## src/rtl/onewire_slot_receiver.sv

```systemverilog
// onewire_slot_receiver: 1-Wire slave write-slot receiver.
// Decodes master write slots into bytes (LSB first) once the presence reply
// is done (en_rx), and flags reset-length bus lows back to the sequencer.
// Optional feature macro: ONEWIRE_RX_GLITCH_FILTER_EN (a slot starts only
// after two consecutive low samples; single-cycle lows are ignored).
// The block only observes the bus; it never drives it.
module onewire_slot_receiver #(
    parameter int SAMPLE_POINT = 30,
    parameter int RESET_MIN    = 480,
    parameter int CNT_W        = 10
) (
    input  logic       clk,
    input  logic       rst_n,
    input  logic       bus,
    input  logic       en_rx,
    output logic [7:0] rx_byte,
    output logic       rx_valid,
    output logic       reset_seen,
    output logic       busy
);

    typedef enum logic [1:0] {
        IDLE      = 2'd0,
        WAIT_FALL = 2'd1,
        SAMPLE    = 2'd2,
        WAIT_HIGH = 2'd3
    } state_t;

    localparam logic [CNT_W-1:0] SAMPLE_CNT = CNT_W'(SAMPLE_POINT);
    localparam logic [CNT_W-1:0] RESET_CNT  = CNT_W'(RESET_MIN);

    // Synchronizer and edge-history flops; all idle high.
    logic bus_meta_q;
    logic bus_s_q;
    logic bus_prev_q;
`ifdef ONEWIRE_RX_GLITCH_FILTER_EN
    logic bus_prev2_q;
`endif

    state_t           state_q, state_d;
    logic [CNT_W-1:0] cnt_q, cnt_d;
    logic [2:0]       bit_cnt_q, bit_cnt_d;
    logic [7:0]       shift_q, shift_d;
    logic [7:0]       rx_byte_q, rx_byte_d;
    logic             rx_valid_q, rx_valid_d;
    logic             reset_seen_q, reset_seen_d;
    logic             busy_q, busy_d;

    logic             slot_start;
    logic [CNT_W-1:0] start_cnt;
    logic [CNT_W-1:0] cnt_inc;

    // Two-flop synchronizer plus history of the synchronized level.
    always_ff @(posedge clk) begin
        if (!rst_n) begin
            bus_meta_q  <= 1'b1;
            bus_s_q     <= 1'b1;
            bus_prev_q  <= 1'b1;
`ifdef ONEWIRE_RX_GLITCH_FILTER_EN
            bus_prev2_q <= 1'b1;
`endif
        end else begin
            bus_meta_q  <= bus;
            bus_s_q     <= bus_meta_q;
            bus_prev_q  <= bus_s_q;
`ifdef ONEWIRE_RX_GLITCH_FILTER_EN
            bus_prev2_q <= bus_prev_q;
`endif
        end
    end

    // Slot start detection; the filtered variant starts one cycle later and
    // preloads the counter one higher so the sample point stays put.
    always_comb begin
`ifdef ONEWIRE_RX_GLITCH_FILTER_EN
        slot_start = bus_prev2_q & ~bus_prev_q & ~bus_s_q;
        start_cnt  = CNT_W'(2);
`else
        slot_start = bus_prev_q & ~bus_s_q;
        start_cnt  = CNT_W'(1);
`endif
        cnt_inc = (cnt_q == RESET_CNT) ? cnt_q : cnt_q + 1'b1;
    end

    // Next-state and datapath logic for the slot decoder.
    always_comb begin
        state_d      = state_q;
        cnt_d        = cnt_q;
        bit_cnt_d    = bit_cnt_q;
        shift_d      = shift_q;
        rx_byte_d    = rx_byte_q;
        rx_valid_d   = 1'b0;
        reset_seen_d = 1'b0;
        if (!en_rx) begin
            state_d   = IDLE;
            cnt_d     = '0;
            bit_cnt_d = '0;
            shift_d   = '0;
        end else begin
            case (state_q)
                IDLE: begin
                    cnt_d     = '0;
                    bit_cnt_d = '0;
                    shift_d   = '0;
                    state_d   = WAIT_FALL;
                end
                WAIT_FALL: begin
                    if (slot_start) begin
                        cnt_d   = start_cnt;
                        state_d = SAMPLE;
                    end
                end
                SAMPLE: begin
                    cnt_d = cnt_inc;
                    if (cnt_q == SAMPLE_CNT) begin
                        shift_d   = {bus_s_q, shift_q[7:1]};
                        bit_cnt_d = bit_cnt_q + 3'd1;
                        if (bit_cnt_q == 3'd7) begin
                            rx_byte_d  = {bus_s_q, shift_q[7:1]};
                            rx_valid_d = 1'b1;
                        end
                        state_d = bus_s_q ? WAIT_FALL : WAIT_HIGH;
                    end
                end
                WAIT_HIGH: begin
                    if (cnt_q == RESET_CNT) begin
                        reset_seen_d = 1'b1;
                        bit_cnt_d    = '0;
                        shift_d      = '0;
                        state_d      = WAIT_FALL;
                    end else if (bus_s_q) begin
                        state_d = WAIT_FALL;
                    end else begin
                        cnt_d = cnt_inc;
                    end
                end
                default: state_d = IDLE;
            endcase
        end
        busy_d = (state_d == SAMPLE) || (state_d == WAIT_HIGH);
    end

    // State, datapath and registered outputs.
    always_ff @(posedge clk) begin
        if (!rst_n) begin
            state_q      <= IDLE;
            cnt_q        <= '0;
            bit_cnt_q    <= '0;
            shift_q      <= '0;
            rx_byte_q    <= '0;
            rx_valid_q   <= 1'b0;
            reset_seen_q <= 1'b0;
            busy_q       <= 1'b0;
        end else begin
            state_q      <= state_d;
            cnt_q        <= cnt_d;
            bit_cnt_q    <= bit_cnt_d;
            shift_q      <= shift_d;
            rx_byte_q    <= rx_byte_d;
            rx_valid_q   <= rx_valid_d;
            reset_seen_q <= reset_seen_d;
            busy_q       <= busy_d;
        end
    end

    assign rx_byte    = rx_byte_q;
    assign rx_valid   = rx_valid_q;
    assign reset_seen = reset_seen_q;
    assign busy       = busy_q;

endmodule

```

## config.mk

```make
export PLATFORM = asap7
export DESIGN_NAME = onewire_slot_receiver
export DESIGN_NICKNAME = d
export VERILOG_FILES = /design/src/rtl/onewire_slot_receiver.sv
export SDC_FILE = /design/constraint.sdc
export NUM_CORES = 1
export LEC_CHECK = 0
export ABC_AREA = 1
export BUFFER_PORTS_ARGS = -buffer_cell BUFx2_ASAP7_75t_R
export CAP_MARGIN = 20
export CORE_MARGIN = 0.5
export CORE_UTILIZATION = 40
export CORNER = BC
export CTS_CLUSTER_DIAMETER = 5
export CTS_CLUSTER_SIZE = 30
export DETAILED_ROUTE_END_ITERATION = 7
export SETUP_SLACK_MARGIN = 30.0
export SLEW_MARGIN = 30
export SYNTH_ARGS = -nofsm -noshare
export SYNTH_HDL_FRONTEND = slang
export SYNTH_SLANG_ARGS = --single-unit
```

## constraint.sdc

```tcl
# times in ps, capacitances in fF
create_clock -name clk -period 500 [get_ports clk]
set_clock_uncertainty 5 [all_clocks]
set_input_delay 0 -clock clk [delete_from_list [all_inputs] [get_ports clk]]
set_output_delay 0 -clock clk [all_outputs]
set_load 1 [all_outputs]
```

==> reports/qor.yml, run 1 <==
syn_avg_cell_area_um2: 0.1284
synth_cell_type_count: 27
synth_seq_area_share_pct: 34.71
ios: 15
ys_warn_count: 1
rows: 31
fin_util_pct: 46.79
synthTopCellsByCount: "DFFHQNx1, INVx1, AOI21x1"
gp_congestion: 0.5317
setup_tns_ps: 0
hold_viol: 0
synthArstFlopShare_pct: 0
cp_slowest_cell: "DFFHQNx1"
min_to: "reset_seen"
ys_seq_elements: 35
fin_crit_ps: 238.3
syn_area_um2: 29.41
num_antenna_cells: 0
cpMostUsedCell: "NAND2x1"
finalSetupViolations: 0
finalCritPeriodShare_pct: 47.65
reg2reg_from: "busy"
avgViaCountPerCell: 5.828
p_leak_nw: 20.01
cts_buffer_depth: 2
grt_pass1_wl_um: 772
critPathArrivalTime_ps: 260
clock_latency_ps: 40
track_usage_pct: 6.802
drt_iter0_markers: 19
drv_slew: 0
ir_drop_mv: 1.911
synthCells: 229
clkSinkCount: 35
slowest_delay_ps: 82
finalNetCount: 255
holdPathStages: 4
die_h_um: 9.574
routed_wl_um: 443
drc: 0
dp.cells: 297
setup_ws_ps: 261.7
p_per_area_mw_per_mm2: 7176
dp_slack_ps: 264.7
fill_cells: 376
htreeDepth: 2
tightest_slew_ps: 118.0
hp-class: "input pin to flop"
multi_input_area_um2: 16.46
start_kind: "flop"
overflow: 0
r2r_cells: 6
ant_nets: 0
grt_max_degree: 18
numCtsBuffers: 5
required_ps: 522
die_w_um: 9.574
status: "finished, final reports clean"
crit_path_cell_trace: "NAND2x1, AO21x1, OAI21x1, INVx2, NAND2x1, AOI21x1"
r2r-end: "cnt_q[3]"
crit_path_end_kind: "flop"
wl_per_cell_um: 1.411
root_buffer: "BUFx2"
holdCritStartpoint: "en_rx"
cp_max_fo: 15
core_um2: 71.41
synth_area_leaders: "DFFHQNx1, AOI21x1, OAI21x1, NAND2x1, INVx1"
reg2reg_slack_ps: 262
die_area_um2: 91.66
path_clk_slew_ps: 27
ys.flop_type: "DFFHQNx1"
regArea_um2: 10.21
p_total_mw: 0.2398
instances_no_fill: 314
synth_nets: 233
drive_gt1_share_pct: 26.98
synth_area_leader_cell: "DFFHQNx1"
vias: 1830
max_slew_margin_pct: 63.12
synth_top_area_share_pct: 34.71
max_freq_mhz: 4197
yosysMostFrequentCell: "DFFHQNx1"
rsz0062_at_grt: "no"
crit_type: "flop to flop"
hpwl_um: 324.9
first_global_vias: 1745
dr.pass1.iters: 3
start_util_pct: 41.18
cts_tree: "built"
portBuffers: 14
drv_cap: 0
area_growth_pct: 13.63
[placed cells by master (no fill, tap or decap), types with 2 or more instances in the layout]
master and instances:
NAND3x1 4, AND2x2 6, AO21x1 4, OAI21x1 25, DFFHQNx1 35, OA21x2 5
BUFx2 28, BUFx24 2, NOR2x2 7, NAND2x1 25, AND3x1 6, NAND2x2 5
XOR2x2 4, AOI21x1 28, INVx2 6, NOR2x1 15, OR4x1 8, INVx1 31
[per-layer routing]
metal	global-route usage, %	vias to the layer above	wire [µm]
M2	15.74	985	189
M7	0	-	0
M3	13.53	55	223
M4	1.794	11	19
M6	0	0	0
M1	-	779	-
M5	1.964	0	10
[metrics by stage]
step                      cell area (µm²)  hold slack (ps)
final                               33.42            2.033
after global routing                33.42          0.05608
after CTS                           33.42           0.6608
after detailed placement            31.29            6.927
after global placement              31.29            6.658
after floorplan                     29.41           -5.855
[worst max path at each step]
stage / depth (start not counted) / start / endpoint / slack [ps]
6_report: 6 / busy / cnt_q[3] / 262
3_3_place_gp: 6 / busy / cnt_q[6] / 269
3_5_place_dp: 6 / busy / cnt_q[6] / 265
4_1_cts: 6 / busy / cnt_q[3] / 260
2_1_floorplan: 8 / state_q[0] / rx_byte[6] / 312
5_1_grt: 6 / busy / cnt_q[3] / 253
[timing repair]
item                                   CTS  global route
resized for setup                        0             0
setup buffers                            0             0
hold buffers                             9             0
endpoints found under the hold margin   16             0
[kinds of logic (layout without fill, tap and decap cells)]
group,Yosys count,in the layout,synth area share [%]
AND/OR/NAND/NOR,82,82,29.85
AO/OA/AOI/OAI,62,62,23.95
buffers and inverters,46,69,9.321
flip-flops,35,35,34.71
XOR/XNOR,4,4,2.181
[state kept, by name (all words and copies together) (netlist names)]
name	flops
bit_cnt_q	3
reset_seen	1
busy	1
bus_meta_q	1
rx_valid	1
cnt_q	10
shift_q	7
bus_s_q	1
rx_byte	8
bus_prev_q	1
state_q	1
[critical path, delay by kind of cell (launching register included)]
kind            cells  cell delay, ps
compound gates      3              72
buf+inv             1              33
flops               1              82
simple gates        2              31
[report_power, final]
part	switching, mW	internal, mW
logic	0.00895	0.00384
registers	0.00123	0.105
clock network	0.0402	0.0801
[cell type report]
type | count | share of cell area (%)
multi-input combinational | 148 | 49.26
sequential | 35 | 30.54
tap | 62 | 5.410
inverter | 38 | 5.366
timing repair buffer | 23 | 5.017
clock buffer | 8 | 4.407
Note: power is estimated with default switching activity, not from simulation.
==> run 2: changes to the inputs <==
==> constraint.sdc (replaced) <==
# times in ps, capacitances in fF
create_clock -name clk -period 230 [get_ports clk]
set_clock_uncertainty 5 [all_clocks]
set_input_delay 0 -clock clk [delete_from_list [all_inputs] [get_ports clk]]
set_output_delay 0 -clock clk [all_outputs]
set_load 1 [all_outputs]
==> run 2 against run 1 <==
Against the previous run: combinational power increased by 150%; via count increased by 3.8%; sequential share of layout area decreased by 1.5 points; setup slack got worse by 220 ps; hold slack got worse by 0.35 ps; power increased by 120%; flip-flop and latch count unchanged; utilization increased by 2.5 points; critical path depth increased by 2; clock power increased by 120%; critical path type unchanged; cell count increased by 6.1%; highest routed layer unchanged; register-to-register slack got worse by 220 ps.
==> reports/qor.yml, run 2 (same netlist as run 1, synthesis figures left out) <==
vias: 1900
path_clk_slew_ps: 26
drt_iter0_markers: 12
numCtsBuffers: 5
rows: 31
first_global_vias: 1770
crit_path_end_kind: "flop"
max_slew_margin_pct: 75.99
start_util_pct: 41.18
largest_reg_flops: 10
final_cell_mix: "DFFHQNx1, INVx1, AOI21x1"
drv_cap: 0
dr.pass1.iters: 2
clkSinkCount: 35
area_growth_pct: 19.73
final_common_cell: "DFFHQNx1"
required_ps: 253
clock_latency_ps: 39
hpwl_um: 351
slowest_delay_ps: 48
drv_slew: 0
num_antenna_cells: 0
max_freq_mhz: 5217
wl_m2_um: 198
dp_slack_ps: 31.31
grt_max_degree: 18
rsz0062_at_grt: "no"
start_kind: "flop"
cts_buffer_depth: 2
setup_ws_ps: 38.30
status: "finished, final reports clean"
avgViaCountPerCell: 5.706
p_per_area_mw_per_mm2: 14860
core_um2: 71.41
wl_per_cell_um: 1.354
routed_wl_um: 451
m4_wirelength_um: 20
finalSetupViolations: 0
portBuffers: 14
place_area_um2: 32.43
die_h_um: 9.574
setup_tns_ps: 0
hold_ws_ps: 1.679
tightest_slew_ps: 76.84
drc: 0
p_total_mw: 0.5233
fin_util_pct: 49.31
detailroute.wirelength.m3_um: 222
htreeDepth: 2
critPathArrivalTime_ps: 214
die_area_um2: 91.66
p_leak_nw: 22.64
finalNetCount: 274
cp_slowest_cell: "DFFHQNx1"
gp_congestion: 0.5355
track_usage_pct: 6.793
ir_drop_mv: 3.833
cts_tree: "built"
grt_pass1_wl_um: 770
reg2reg_slack_ps: 38
cp_max_fo: 9
dp.cells: 310
crit_path_cell_trace: "BUFx3, NAND2x1, NOR2x2, NAND3x2, NAND2x2, INVx3, OAI21x1, AOI21x1"
fin_crit_ps: 191.7
finalCritPeriodShare_pct: 83.35
crit_type: "flop to flop"
root_buffer: "BUFx2"
ios: 15
largest_register: "cnt_q"
overflow: 0
fill_cells: 370
ant_nets: 0
drive_gt1_share_pct: 32.84
instances_no_fill: 333
die_w_um: 9.574
hold_viol: 0
fin_area_um2: 35.21
hp-class: "input pin to flop"
[run 2: changes by cell type in the layout (fill, tap and decap cells not counted), sizes merged]
cell	change
BUF	+19
[run 2: path summary, 6_finish.rpt]
kind	startpoint	end	cells after the start
max	cnt_q[5]	shift_q[7]	8
min	en_rx	reset_seen	4
max reg2reg	cnt_q[5]	shift_q[7]	8
min reg2reg	bus_meta_q	bus_s_q	1
[run 2: power by group]
group	internal (mW)	switching, mW
Combinational	0.0105	0.0209
Sequential	0.229	0.00199
Clock	0.174	0.0864
Total	0.414	0.109
[run 2: layout make-up]
| type | instances | area, µm² | area share [%] |
|---|---|---|---|
| Tap cell | 62 | 1.808 | 5.135 |
| Timing Repair Buffer | 42 | 3.426 | 9.731 |
| Clock buffer | 8 | 1.473 | 4.182 |
| Inverter | 38 | 1.808 | 5.135 |
| Sequential cell | 35 | 10.24 | 29.07 |
| Multi-Input combinational cell | 148 | 16.46 | 46.75 |
[run 2: routing by layer]
| layer | up-vias | part of all wire (%) | global-route usage [%] |
|---|---|---|---|
| M1 | 817 | - | - |
| M4 | 12 | 4.4 | 1.932 |
| M5 | 0 | 2.2 | 1.772 |
| M6 | 0 | 0 | 0 |
| M3 | 55 | 49 | 13.18 |
| M7 | - | 0 | 0 |
| M2 | 1016 | 44 | 16.15 |
[run 2: timing repair]
action	CTS	global route
gates resized for setup	2	1
pin swaps	0	2
setup endpoints to repair	6	25
endpoints found under the hold margin	16	0
setup buffers	0	8
hold buffers	7	0
cloned	0	0
[run 2: worst max-delay path: cells and delay by family (launching register included)]
family,cells,cell delay (ps)
flops,1,48
buf+inv,2,39
simple gates,4,63
compound gates,2,20
